==> src/rtl/imem_loader_pkg.sv <==
// Shared types and defaults for the boot-time instruction-memory loader.
package imem_loader_pkg;

    localparam int ADDR_W_DEF = 8;
    localparam int DATA_W_DEF = 32;

    typedef enum logic [1:0] {
        ST_IDLE,
        ST_LOAD,
        ST_RUN,
        ST_ERROR
    } load_state_t;

endpackage

==> src/rtl/imem_loader_if.sv <==
// Instruction-word stream into the loader: valid/ready handshake with a last marker.
interface imem_loader_if
    import imem_loader_pkg::*;
#(
    parameter int DATA_W = DATA_W_DEF
);

    logic              in_valid;
    logic [DATA_W-1:0] in_data;
    logic              in_last;
    logic              in_ready;

    modport master (output in_valid, in_data, in_last, input in_ready);
    modport slave  (input in_valid, in_data, in_last, output in_ready);

endinterface

==> src/rtl/imem_loader_csum.sv <==
// Wrapping-sum accumulator over the data words of one load, compared against the trailing checksum word.
module loader_csum
    import imem_loader_pkg::*;
#(
    parameter int DATA_W = DATA_W_DEF
) (
    input  logic              clk,
    input  logic              rst,
    input  logic              clr,
    input  logic              add,
    input  logic [DATA_W-1:0] data,
    input  logic [DATA_W-1:0] chk,
    output logic              match
);

    logic [DATA_W-1:0] sum;

    always_ff @(posedge clk) begin
        if (rst || clr) begin
            sum <= '0;
        end else if (add) begin
            sum <= sum + data;
        end
    end

    assign match = (sum == chk);

endmodule

==> src/rtl/imem_loader.sv <==
// Streams instruction words into IMEM and holds the pipeline in reset until the load completes.
// Build option: IMEM_LOADER_CHECKSUM_EN treats the in_last word as a checksum instead of an instruction.
//
// state    | meaning
// ST_IDLE  | waiting for load_req, pipeline held in reset
// ST_LOAD  | accepting words, writing consecutive IMEM slots
// ST_RUN   | load committed, pipeline released
// ST_ERROR | overflow or checksum mismatch, pipeline held until load_req
module imem_loader
    import imem_loader_pkg::*;
#(
    parameter int ADDR_W = ADDR_W_DEF,
    parameter int DATA_W = DATA_W_DEF
) (
    input  logic              clk,
    input  logic              rst,
    input  logic              load_req,
    imem_loader_if.slave      in_bus,
    output logic              mem_we,
    output logic [31:0]       mem_addr,
    output logic [DATA_W-1:0] mem_wdata,
    output logic              cpu_rst,
    output logic              cpu_run,
    output logic [ADDR_W:0]   word_count,
    output logic              err
);

    localparam logic [ADDR_W:0] FULL = {1'b1, {ADDR_W{1'b0}}};
    localparam logic [ADDR_W:0] ONE  = {{ADDR_W{1'b0}}, 1'b1};

    load_state_t state, state_next;
    logic        hs, full, write_en, err_set;
    logic        in_ready_d, cpu_run_d;

    assign hs   = in_bus.in_valid & in_bus.in_ready;
    assign full = (word_count == FULL);

`ifdef IMEM_LOADER_CHECKSUM_EN
    logic csum_match;

    loader_csum #(.DATA_W(DATA_W)) u_csum (
        .clk   (clk),
        .rst   (rst),
        .clr   (load_req),
        .add   (write_en),
        .data  (in_bus.in_data),
        .chk   (in_bus.in_data),
        .match (csum_match)
    );

    // The checksum word never occupies a slot, so it cannot overflow.
    assign write_en = hs & ~load_req & ~full & ~in_bus.in_last;
    assign err_set  = hs & ~load_req &
                      ((full & ~in_bus.in_last) | (in_bus.in_last & ~csum_match));
`else
    assign write_en = hs & ~load_req & ~full;
    assign err_set  = hs & ~load_req & full;
`endif

    always_ff @(posedge clk) begin
        if (rst) begin
            state <= ST_IDLE;
        end else begin
            state <= state_next;
        end
    end

    always_comb begin
        state_next = state;
        case (state)
            ST_IDLE, ST_RUN, ST_ERROR: begin
                if (load_req) state_next = ST_LOAD;
            end
            ST_LOAD: begin
                if (load_req)                     state_next = ST_LOAD;
                else if (err_set)                 state_next = ST_ERROR;
                else if (hs && in_bus.in_last)    state_next = ST_RUN;
            end
            default: state_next = ST_IDLE;
        endcase
    end

    // cpu_run only rises after a full cycle in RUN, so the last write lands before fetch.
    always_comb begin
        in_ready_d = (state_next == ST_LOAD);
        cpu_run_d  = (state == ST_RUN) && (state_next == ST_RUN);
    end

    always_ff @(posedge clk) begin
        if (rst) begin
            in_bus.in_ready <= 1'b0;
            cpu_run         <= 1'b0;
            cpu_rst         <= 1'b1;
        end else begin
            in_bus.in_ready <= in_ready_d;
            cpu_run         <= cpu_run_d;
            cpu_rst         <= ~cpu_run_d;
        end
    end

    always_ff @(posedge clk) begin
        if (rst) begin
            mem_we     <= 1'b0;
            mem_addr   <= '0;
            mem_wdata  <= '0;
            word_count <= '0;
            err        <= 1'b0;
        end else begin
            mem_we <= 1'b0;
            if (load_req) begin
                word_count <= '0;
                err        <= 1'b0;
            end else begin
                if (write_en) begin
                    mem_we     <= 1'b1;
                    mem_addr   <= {{(30-ADDR_W){1'b0}}, word_count[ADDR_W-1:0], 2'b00};
                    mem_wdata  <= in_bus.in_data;
                    word_count <= word_count + ONE;
                end
                if (err_set) err <= 1'b1;
            end
        end
    end

endmodule

==> src/flat_wrapper.sv <==
// flat-port wrapper written by rule: the top's interface ports become plain ports
module imem_loader_flat import imem_loader_pkg::*;
#(
    parameter int ADDR_W = ADDR_W_DEF,
    parameter int DATA_W = DATA_W_DEF
)
  (clk, rst, load_req, mem_we, mem_addr, mem_wdata, cpu_rst, cpu_run, word_count, err, in_bus_in_valid, in_bus_in_data, in_bus_in_last, in_bus_in_ready);
  imem_loader_if #(.DATA_W(DATA_W)) in_bus_i ();
  input  logic clk;
  input  logic rst;
  input  logic load_req;
  output logic mem_we;
  output logic [31:0] mem_addr;
  output logic [DATA_W-1:0] mem_wdata;
  output logic cpu_rst;
  output logic cpu_run;
  output logic [ADDR_W:0] word_count;
  output logic err;
  input wire logic [$bits(in_bus_i.in_valid)-1:0] in_bus_in_valid;
  input wire logic [$bits(in_bus_i.in_data)-1:0] in_bus_in_data;
  input wire logic [$bits(in_bus_i.in_last)-1:0] in_bus_in_last;
  output wire logic [$bits(in_bus_i.in_ready)-1:0] in_bus_in_ready;
  assign in_bus_i.in_valid = in_bus_in_valid;
  assign in_bus_i.in_data = in_bus_in_data;
  assign in_bus_i.in_last = in_bus_in_last;
  assign in_bus_in_ready = in_bus_i.in_ready;
  imem_loader #(.ADDR_W(ADDR_W), .DATA_W(DATA_W)) u_core (.clk(clk), .rst(rst), .load_req(load_req), .in_bus(in_bus_i), .mem_we(mem_we), .mem_addr(mem_addr), .mem_wdata(mem_wdata), .cpu_rst(cpu_rst), .cpu_run(cpu_run), .word_count(word_count), .err(err));
endmodule
==> config.mk <==
export PLATFORM = ihp-sg13g2
export DESIGN_NAME = imem_loader_flat
export DESIGN_NICKNAME = d
export VERILOG_FILES = /design/src/rtl/imem_loader_pkg.sv /design/src/rtl/imem_loader_if.sv /design/src/rtl/imem_loader_csum.sv /design/src/rtl/imem_loader.sv /design/src/flat_wrapper.sv
export SDC_FILE = /design/constraint.sdc
export NUM_CORES = 1
export LEC_CHECK = 0
export BUFFER_PORTS_ARGS = -buffer_cell sg13g2_buf_2
export CORE_MARGIN = 22
export CORE_UTILIZATION = 54
export CTS_CLUSTER_DIAMETER = 50
export DETAILED_ROUTE_END_ITERATION = 12
export PLACE_DENSITY_LB_ADDON = 0.05
export SLEW_MARGIN = 0
export SYNTH_ARGS = -nofsm -noshare
export SYNTH_HDL_FRONTEND = slang
export SYNTH_HIERARCHICAL = 1
export SYNTH_SLANG_ARGS = --single-unit
==> constraint.sdc <==
create_clock -name clk -period 2.8 [get_ports clk]
set_input_delay 0.56 -clock clk [delete_from_list [all_inputs] [get_ports clk]]
set_output_delay 0.56 -clock clk [all_outputs]
set_load 0.1 [all_outputs]
==> reports/results.tsv, run 1 <==
metric	value	unit
status	finished clean	
gr-total-overflow	0	
worstHoldPathType	flop to flop	
numCtsBuffers	9	
hold_depth	1	
cts_resized	0	
clk_pin_slew	0.05	ns
grt_pass1_wl	16190	µm
skew	0.003375	ns
cp_slowest_stage_delay	0.38	ns
post_drt_wl_per_cell	24.28	µm
coreArea	9718	µm²
io_buffers	90	
diodes	0	
area_growth	18.04	%
post-place-cells	436	
setup-tns-final	0	ns
period_minus_slack	1.579	ns
drive_gt1_share	26.52	%
fin_crit_sh	56.40	%
synthCells	286	
path_depth	7	
drv_fanout	0	
n_fill_cell	531	
cp_top_family	simple AND/OR/NAND/NOR gates	
ys_warn_count	4	
clk_latency	0.23	ns
drt_iter0_drc	130	
fin_nets	484	
rows	26	
gp_congestion	0.5235	
cts_sinks	56	
critical_path_buf_inv_count	3	
leakage	238.7	nW
fp.dieW	143.0	µm
synth.ff_latch_count	56	
crit_chain	nor4_2 > nand4_1 > buf_1 > buf_1 > buf_1 > nand3_1 > a21oi_2	
tap_cells	0	
crit_top_cell	buf_1	
grt_max_degree	9	
relSlewSlack	84.48	%
syn-cell-area	5291	µm²
die-area	20440	µm²
hpwl	8803	µm
track_usage	7.250	%
first_global_vias	2400	
vias	2328	
power_density	249.7	nW/µm²
slowest_stage	nand4_1	
synth-seq-area-share	51.85	%
cts_setup_buffers	0	
hold_viol	0	
cts_root_buf	buf_4	
ys.flop_type	dfrbpq_1	
wl	10810	µm
end_kind	flop	
ctsHoldBuffers	0	
maxCapViolCount	0	
ios	115	
dp_slack	1.022	ns
mostFrequentLayoutCells	buf_2 (90), dfrbpq_1 (56), tiehi (56)	
setup_slack	1.221	ns
worst_setup_path_start_kind	flop	
ir_drop	2.256	mV
rrSetupSlack	1.22	ns
setup_viol	0	
cts_buffer_depth	2	
initial_utilization	54.44	%
fmax	0.6332	GHz
avgSynthCellArea	18.50	µm²
crit_fanout	7	
cts_tree	done	
drtAntennaViolNets	0	
arrival	1.69	ns
stdcell_count	445	
drt_pre_antenna_iters	4	
maxSlewViolCount	0	
antenna_found_initial	0	
die_height	143.0	µm
final_common_cell	buf_2	
crit_type	flop to flop	
drc_errors	0	
htree_levels	3	
synthDistinctLibCells	27	
cp_data_required_time	2.91	ns
r2r_cells	7	
rsz0062_at_grt	false	
tightest_slew	0.3892	ns
viasPerCell	5.231	
[synth_stat cells, types with 2 or more instances]
library cell  count  area, µm²
nor2_1           13      94.35
buf_8            15      353.8
nand2_1           9      65.32
a221oi_1          2      29.03
buf_16            4      181.4
xnor2_1           8      116.1
nor3_1            4      36.29
dfrbpq_1         56       2743
a21oi_1          26      235.9
o21ai_1          40      362.9
nor2b_1           2      18.14
buf_1            25      181.4
nor4_2            2      43.55
nand3_1          38      344.7
nand4_1           2      21.77
nor4_1            3      32.66
a21oi_2          17      246.8
buf_4             3      43.55
inv_1             9      48.99
[registers in the layout, summed over array words and instances (netlist names)]
signal and cells:
u_core/mem_addr 8, u_core/cpu_rst 1, u_core/mem_we 1, u_core/err 1, u_core/in_bus.in_ready 1, u_core/mem_wdata 32
u_core/cpu_run 1, u_core/word_count 9, u_core/state 2
[layout make-up]
type	instances	area (µm²)	area share [%]
sequential	56	2743	43.93
multi-input combinational	170	1700	27.22
timing repair buffer	121	1041	16.68
tie	80	580.6	9.297
clock buffer	9	130.6	2.092
inverter	9	48.99	0.7844
[per-layer routing]
metal   part of all wire, %  GRT usage (%)  wire [µm]
Metal5                    0              0          0
Metal4                  1.6              0        178
Metal3                   41          10.43       4463
Metal2                   57          19.80       6163
[power by group]
| part | internal (mW) | switching, mW |
|---|---|---|
| clock network | 0.119 | 0.160 |
| logic | 0.0307 | 0.152 |
| registers | 1.09 | 0.00498 |
[cells by family (layout without fill, tap and decap cells)]
group	Yosys count	after routing	synth area share (%)
compound gates	86	86	16.77
buf+inv	58	139	15.74
other cells	2	80	0.2743
flops	56	56	51.85
simple gates	76	76	13.17
xor+xnor	8	8	2.195
[worst register-to-register path, stage by stage, from the launching register on]
cell      delay, ns
dfrbpq_1       0.24
nor4_2         0.18
nand4_1        0.38
buf_1          0.21
buf_1          0.16
buf_1          0.15
nand3_1        0.08
a21oi_2        0.06
[through the flow]
stage | util (%) | hold slack (ns) | power, mW | area (µm²)
global placement | 62.92 | 0.2736 | 1.293 | 6115
detailed placement | 62.92 | 0.2836 | 1.294 | 6115
floorplan | - | 0.2579 | 1.274 | 5857
finish | 64.26 | 0.2981 | 1.560 | 6245
CTS | 64.26 | 0.2982 | 1.571 | 6245
global route | 64.26 | 0.3255 | 1.606 | 6245
[worst paths after layout]
check / end / start
worst max-delay path: u_core/mem_wdata[15] / u_core/word_count[1]
worst min-delay path: u_core/cpu_run / u_core/state[0]
worst max register to register: u_core/mem_wdata[15] / u_core/word_count[1]
worst min register to register: u_core/cpu_run / u_core/state[0]
(Power assumes the default switching activity.)
==> run 2: changes to the inputs <==
--- a/config.mk
+++ b/config.mk
@@ -7,7 +7,7 @@
 export LEC_CHECK = 0
 export BUFFER_PORTS_ARGS = -buffer_cell sg13g2_buf_2
 export CORE_MARGIN = 22
-export CORE_UTILIZATION = 54
+export CORE_UTILIZATION = 51
 export CTS_CLUSTER_DIAMETER = 50
 export DETAILED_ROUTE_END_ITERATION = 12
 export PLACE_DENSITY_LB_ADDON = 0.05
==> constraint.sdc (replaced) <==
create_clock -name clk -period 1.48 [get_ports clk]
set_input_delay 0.296 -clock clk [delete_from_list [all_inputs] [get_ports clk]]
set_output_delay 0.296 -clock clk [all_outputs]
set_load 0.1 [all_outputs]
==> reports/results.tsv, run 2 (synthesis results as in run 1) <==
metric	value	unit	change
status	finished clean		
antenna_found_initial	0		unchanged
skew	0.005748	ns	+0.002374 ns
hold_depth	2		+1
rsz0062_at_grt	false		
drv_fanout	0		unchanged
cts_resized	0		unchanged
fp.dieW	145.9	µm	+2.0%
setup_viol	0		unchanged
p_int	2.357	mW	+90%
drc_errors	0		unchanged
p_sw_share	20.50	%	+0.19 points
worstHoldPathType	input pin to flop		
fin_nets	489		+1.0%
htree_levels	3		unchanged
fmax	0.8027	GHz	+27%
clk_pin_slew	0.05	ns	about the same
setup-tns-final	0	ns	unchanged
period_minus_slack	1.246	ns	-0.3333 ns
wl	11100	µm	+2.7%
fin_crit_sh	84.18	%	+28 points
hold_viol	0		unchanged
holdCritStartpoint	rst		
multi_input_comb_area	1700	µm²	unchanged
tap_cells	0		unchanged
drt_pre_antenna_iters	4		unchanged
diodes	0		unchanged
io_buffers	90		unchanged
gp_congestion	0.5426		+3.6%
seq_area	2743	µm²	unchanged
initial_utilization	52.90	%	-1.5 points
ios	115		unchanged
cts_tree	done		
leakage	250.0	nW	+4.7%
track_usage	7.292	%	+0.042 points
maxSlewViolCount	0		unchanged
power_frac_clock	18.1	%	+0.2 points
worst_setup_path_start_kind	flop		
viasPerCell	5.102		-2.5%
crit_fanout	8		+1
die_height	145.9	µm	+2.0%
reg.largest.list	u_core/mem_wdata x32, u_core/word_count x9, u_core/mem_addr x8		
power_switching	607.6	µW	+92%
ir_drop	4.822	mV	+110%
holdWs	0.2218	ns	-0.07629 ns
reg2reg_from	u_core/word_count[4]		
numCtsBuffers	9		unchanged
cts_buffer_depth	2		unchanged
power_density	464.4	nW/µm²	+86%
vias	2296		-1.4%
mostFrequentLayoutCells	buf_2 (94), dfrbpq_1 (56), tiehi (56)		
coreArea	10000	µm²	+2.9%
cts_root_buf	buf_4		
regMostFlops	u_core/mem_wdata		
area_growth	20.64	%	
maxCapViolCount	0		unchanged
crit_type	flop to flop		
rr_endpoint	u_core/mem_wdata[21]		
r2r_cells	6		-1
drive_gt1_share	28.89	%	+2.4 points
ctsHoldBuffers	0		unchanged
first_global_vias	2538		+5.8%
rrSetupSlack	0.23	ns	-0.99 ns
largest_reg_flops	32		unchanged
power_frac_seq	70.1	%	-0.3 points
hpwl	9212	µm	+4.6%
use_metal3	11.54	%	+1.1 points
grt_max_degree	9		unchanged
grt_use_metal4	0	%	unchanged
n_fill_cell	559		+5.3%
drt_iter0_drc	77		-41%
cts_sinks	56		unchanged
final_common_cell	buf_2		
grt.metal2_usage	18.46	%	-1.3 points
post_drt_wl_per_cell	24.66	µm	+1.5%
end_kind	flop		
arrival	1.35	ns	-0.34 ns
gr-total-overflow	0		unchanged
busiest_layer	Metal2		
grt_pass1_wl	17200	µm	+6.3%
rows	26		unchanged
tightest_slew	0.2399	ns	-0.1493 ns
min_to	u_core/mem_wdata[5]		
relSlewSlack	90.43	%	+6.0 points
fin_total_pwr	2.964	mW	+90%
clk_latency	0.24	ns	about the same
cp_data_required_time	1.59	ns	-1.32 ns
drtAntennaViolNets	0		unchanged
cts_setup_buffers	0		unchanged
die-area	21270	µm²	+4.1%
combinationalPowerShare	11.8	%	about the same
==> run 2: cell types whose count changed in the layout (fill, tap and decap cells not counted), sizes merged <==
cell  change
buf       +5
==> run 2: how the worst max path moves through the flow <==
stage                                     from              endpoint  slack, ns  cells past startpoint
after global routing      u_core/word_count[4]       u_core/state[0]       0.14                      5
after floorplan           u_core/word_count[8]  u_core/mem_wdata[10]       0.18                      6
final                     u_core/word_count[4]  u_core/mem_wdata[21]       0.23                      6
after global placement                load_req  u_core/mem_wdata[16]       0.23                      7
after CTS                 u_core/word_count[4]   u_core/mem_wdata[6]       0.23                      6
after detailed placement              load_req  u_core/mem_wdata[14]       0.21                      7
==> run 2: per-layer routing <==
| layer | share of wire, % | wire length (µm) |
|---|---|---|
| Metal5 | 0 | 0 |
| Metal3 | 45 | 4972 |
| Metal4 | 1.3 | 149 |
| Metal2 | 54 | 5974 |
==> run 2: power by group through the flow <==
stage	logic, mW	registers, mW	clock network (mW)
global placement	0.345	2.11	0
floorplan	0.218	2.19	0
finish	0.351	2.08	0.535
CTS	0.346	2.08	0.555
detailed placement	0.346	2.11	0
global route	0.372	2.08	0.599
==> run 2: per-stage QoR <==
step / util, % / cell area (µm²) / worst slack [ns] / std cells
detailed placement: 62.52 / 6252 / 0.2073 / 441
floorplan: - / 5857 / 0.1750 / 364
global route: 63.82 / 6383 / 0.1402 / 450
global placement: 62.52 / 6252 / 0.2307 / 441
CTS: 63.82 / 6383 / 0.2297 / 450
finish: 63.82 / 6383 / 0.2341 / 450
==> run 2: final cells by class <==
type | instances | share of cell area (%)
Timing Repair Buffer | 126 | 18.48
Multi-Input combinational cell | 170 | 26.63
Tie cell | 80 | 9.096
Sequential cell | 56 | 42.98
Clock buffer | 9 | 2.047
Inverter | 9 | 0.7675
==> run 2: worst max-delay path: stages (launching register included) <==
cell	delay, ns
dfrbpq_1	0.27
nor4_2	0.14
and4_1	0.28
buf_2	0.17
buf_1	0.12
o21ai_1	0.07
a21oi_1	0.08
==> run 3: changes to the inputs <==
--- a/config.mk
+++ b/config.mk
@@ -5,9 +5,10 @@
 export SDC_FILE = /design/constraint.sdc
 export NUM_CORES = 1
 export LEC_CHECK = 0
+export ABC_AREA = 1
 export BUFFER_PORTS_ARGS = -buffer_cell sg13g2_buf_2
 export CORE_MARGIN = 22
-export CORE_UTILIZATION = 51
+export CORE_UTILIZATION = 49
 export CTS_CLUSTER_DIAMETER = 50
 export DETAILED_ROUTE_END_ITERATION = 12
 export PLACE_DENSITY_LB_ADDON = 0.05
==> constraint.sdc (replaced) <==
create_clock -name clk -period 1.25 [get_ports clk]
set_input_delay 0.25 -clock clk [delete_from_list [all_inputs] [get_ports clk]]
set_output_delay 0.25 -clock clk [all_outputs]
set_load 0.1 [all_outputs]
==> reports/results.tsv, run 3 <==
metric	value	unit	change
status	finished clean		
ctsHoldBuffers	0		unchanged
rrSetupSlack	0.12	ns	-0.12 ns
top_layer_used	Metal4		
cts_setup_buffers	0		unchanged
drc_errors	0		unchanged
worstHoldPathType	input pin to flop		
drt_iter0_drc	68		-12%
power_density	611.2	nW/µm²	+32%
reg2reg_from	u_core/word_count[4]		
drive_gt1_share	24.62	%	-4.3 points
initial_utilization	50.33	%	-2.6 points
fmax	0.8819	GHz	+9.9%
wl	9656	µm	-13%
cts_buffer_depth	2		unchanged
fp.dieW	140.8	µm	-3.5%
cts_root_buf	buf_4		
post_drt_wl_per_cell	21.04	µm	-15%
avgSynthCellArea	16.10	µm²	-13%
wl_metal4	62	µm	-58%
setup-tns-final	0	ns	unchanged
clk_pin_slew	0.05	ns	about the same
maxCapViolCount	0		unchanged
drv_fanout	0		unchanged
gr-total-overflow	0		unchanged
cts_sinks	56		unchanged
final_common_cell	buf_2		
mostFrequentLayoutCells	buf_2 (93), tiehi (56), dfrbpq_1 (54)		
synthTopCellsByArea	dfrbpq_1 (60%), a21oi_1 (8.9%), o21ai_1 (7.3%)		
die-area	19820	µm²	-6.9%
track_usage	6.613	%	-0.68 points
gp_congestion	0.5200		-4.2%
hold_depth	2		unchanged
synth-seq-area-share	59.79	%	+7.9 points
stdcell_count	459		+2.0%
synthCells	285		-0.35%
reg.largest.list	u_core/mem_wdata x32, u_core/word_count x9, u_core/mem_addr x8		
largest_reg_flops	32		unchanged
cts_tree	done		
coreArea	9117	µm²	-8.8%
post-place-cells	444		+0.68%
io_buffers	90		unchanged
worst_setup_path_start_kind	flop		
relSlewSlack	90.96	%	+0.52 points
yosysMostFrequentCell	dfrbpq_1		
syn-cell-area	4589	µm²	-13%
diodes	0		unchanged
ys.flop_type	dfrbpq_1		
drtAntennaViolNets	0		unchanged
clk_latency	0.23	ns	about the same
tightest_slew	0.2268	ns	-0.01313 ns
tap_cells	0		unchanged
htree_levels	3		unchanged
leakage	214.2	nW	-14%
fin_crit_sh	90.72	%	+6.5 points
synth_top_area_share	59.79	%	+7.9 points
antenna_found_initial	0		unchanged
dr_wl_metal3	4193	µm	-16%
hold_viol	0		unchanged
arrival	1.25	ns	-0.10 ns
synth_common_cells	dfrbpq_1 (56), inv_1 (46), a21oi_1 (45), o21ai_1 (37), buf_1 (27)		
synth.ff_latch_count	56		unchanged
first_global_vias	2157		-15%
period_minus_slack	1.134	ns	-0.1119 ns
crit_type	flop to flop		
vias	2148		-6.4%
min_to	u_core/mem_addr[2]		
numCtsBuffers	9		unchanged
r2r_cells	7		+1
fin_nets	492		+0.61%
grt_max_degree	9		unchanged
grt_pass1_wl	14180	µm	-18%
ios	115		unchanged
drt-metal2-wl	5400	µm	-9.6%
ys_warn_count	4		unchanged
viasPerCell	4.680		-8.3%
ir_drop	5.879	mV	+22%
cts_resized	0		unchanged
crit_fanout	8		unchanged
holdCritStartpoint	rst		
synthDistinctLibCells	22		-19%
setup_viol	0		unchanged
regMostFlops	u_core/mem_wdata		
rr_endpoint	u_core/mem_wdata[23]		
synth_largest_area_cell	dfrbpq_1		
area_growth	32.62	%	
rows	25		-3.8%
rsz0062_at_grt	false		
end_kind	flop		
cp_data_required_time	1.37	ns	-0.22 ns
hpwl	8129	µm	-12%
maxSlewViolCount	0		unchanged
skew	0.004517	ns	-0.001231 ns
die_height	140.8	µm	-3.5%
drt_pre_antenna_iters	4		unchanged
run 3: worst max-delay path by stage:
stage / from / endpoint / slack, ns
6_report: u_core/word_count[4] / u_core/mem_wdata[23] / 0.12
4_1_cts: u_core/word_count[4] / u_core/mem_wdata[9] / 0.10
3_5_place_dp: load_req / u_core/in_bus.in_ready / 0.06
2_1_floorplan: u_core/word_count[1] / u_core/word_count[5] / 0.02
5_1_grt: u_core/word_count[4] / u_core/mem_wdata[26] / 0.0004
3_3_place_gp: load_req / u_core/word_count[5] / 0.08
run 3: cells by family after synthesis:
kind of cell | Yosys count | share of synthesized area, %
AOI/OAI and AO/OA | 82 | 16.21
xor gates and xnor gates | 1 | 0.3163
buffers and inverters | 84 | 12.73
DFF | 56 | 59.79
other | 2 | 0.3163
and+or+nand+nor | 60 | 10.64
run 3: routing by layer:
layer   vias to the layer above  GRT usage [%]
Metal3                       22          9.975
Metal2                      932          17.40
Metal5                        -              0
Metal4                        0              0
Metal1                     1194              -
run 3: critical path, cell delays in order (launching register included):
cell and delay, ns:
dfrbpq_1 0.22, nor3_1 0.18, nand2_1 0.11, nand2_2 0.05, buf_4 0.12, buf_1 0.15, buf_1 0.12, a21oi_1 0.07
run 3: area by class of cell:
cell class / instances / area [µm²]
Timing Repair Buffer: 118 / 1080
Inverter: 47 / 257.6
Sequential cell: 56 / 2747
Multi-Input combinational cell: 143 / 1246
Fill cell: 489 / 3032
Clock buffer: 15 / 174.2
Tie cell: 80 / 580.6
run 3: through the flow:
| step | util (%) | power, mW | cell area [µm²] | hold WS [ns] | worst slack (ns) |
|---|---|---|---|---|---|
| finish | 66.75 | 3.720 | 6086 | 0.2055 | 0.1161 |
| global route | 66.75 | 3.837 | 6086 | 0.1961 | 0.0004233 |
| CTS | 66.73 | 3.749 | 6084 | 0.1965 | 0.1004 |
| detailed placement | 64.82 | 3.056 | 5910 | 0.2772 | 0.06090 |
| global placement | 64.82 | 3.051 | 5910 | 0.2730 | 0.08051 |
| floorplan | - | 2.958 | 5158 | 0.2560 | 0.01541 |
run 3: power by group:
part | total [mW] | switching [mW] | internal, mW
combinational | 0.531 | 0.434 | 0.0965
clock | 0.695 | 0.375 | 0.320
sequential | 2.49 | 0.0157 | 2.48
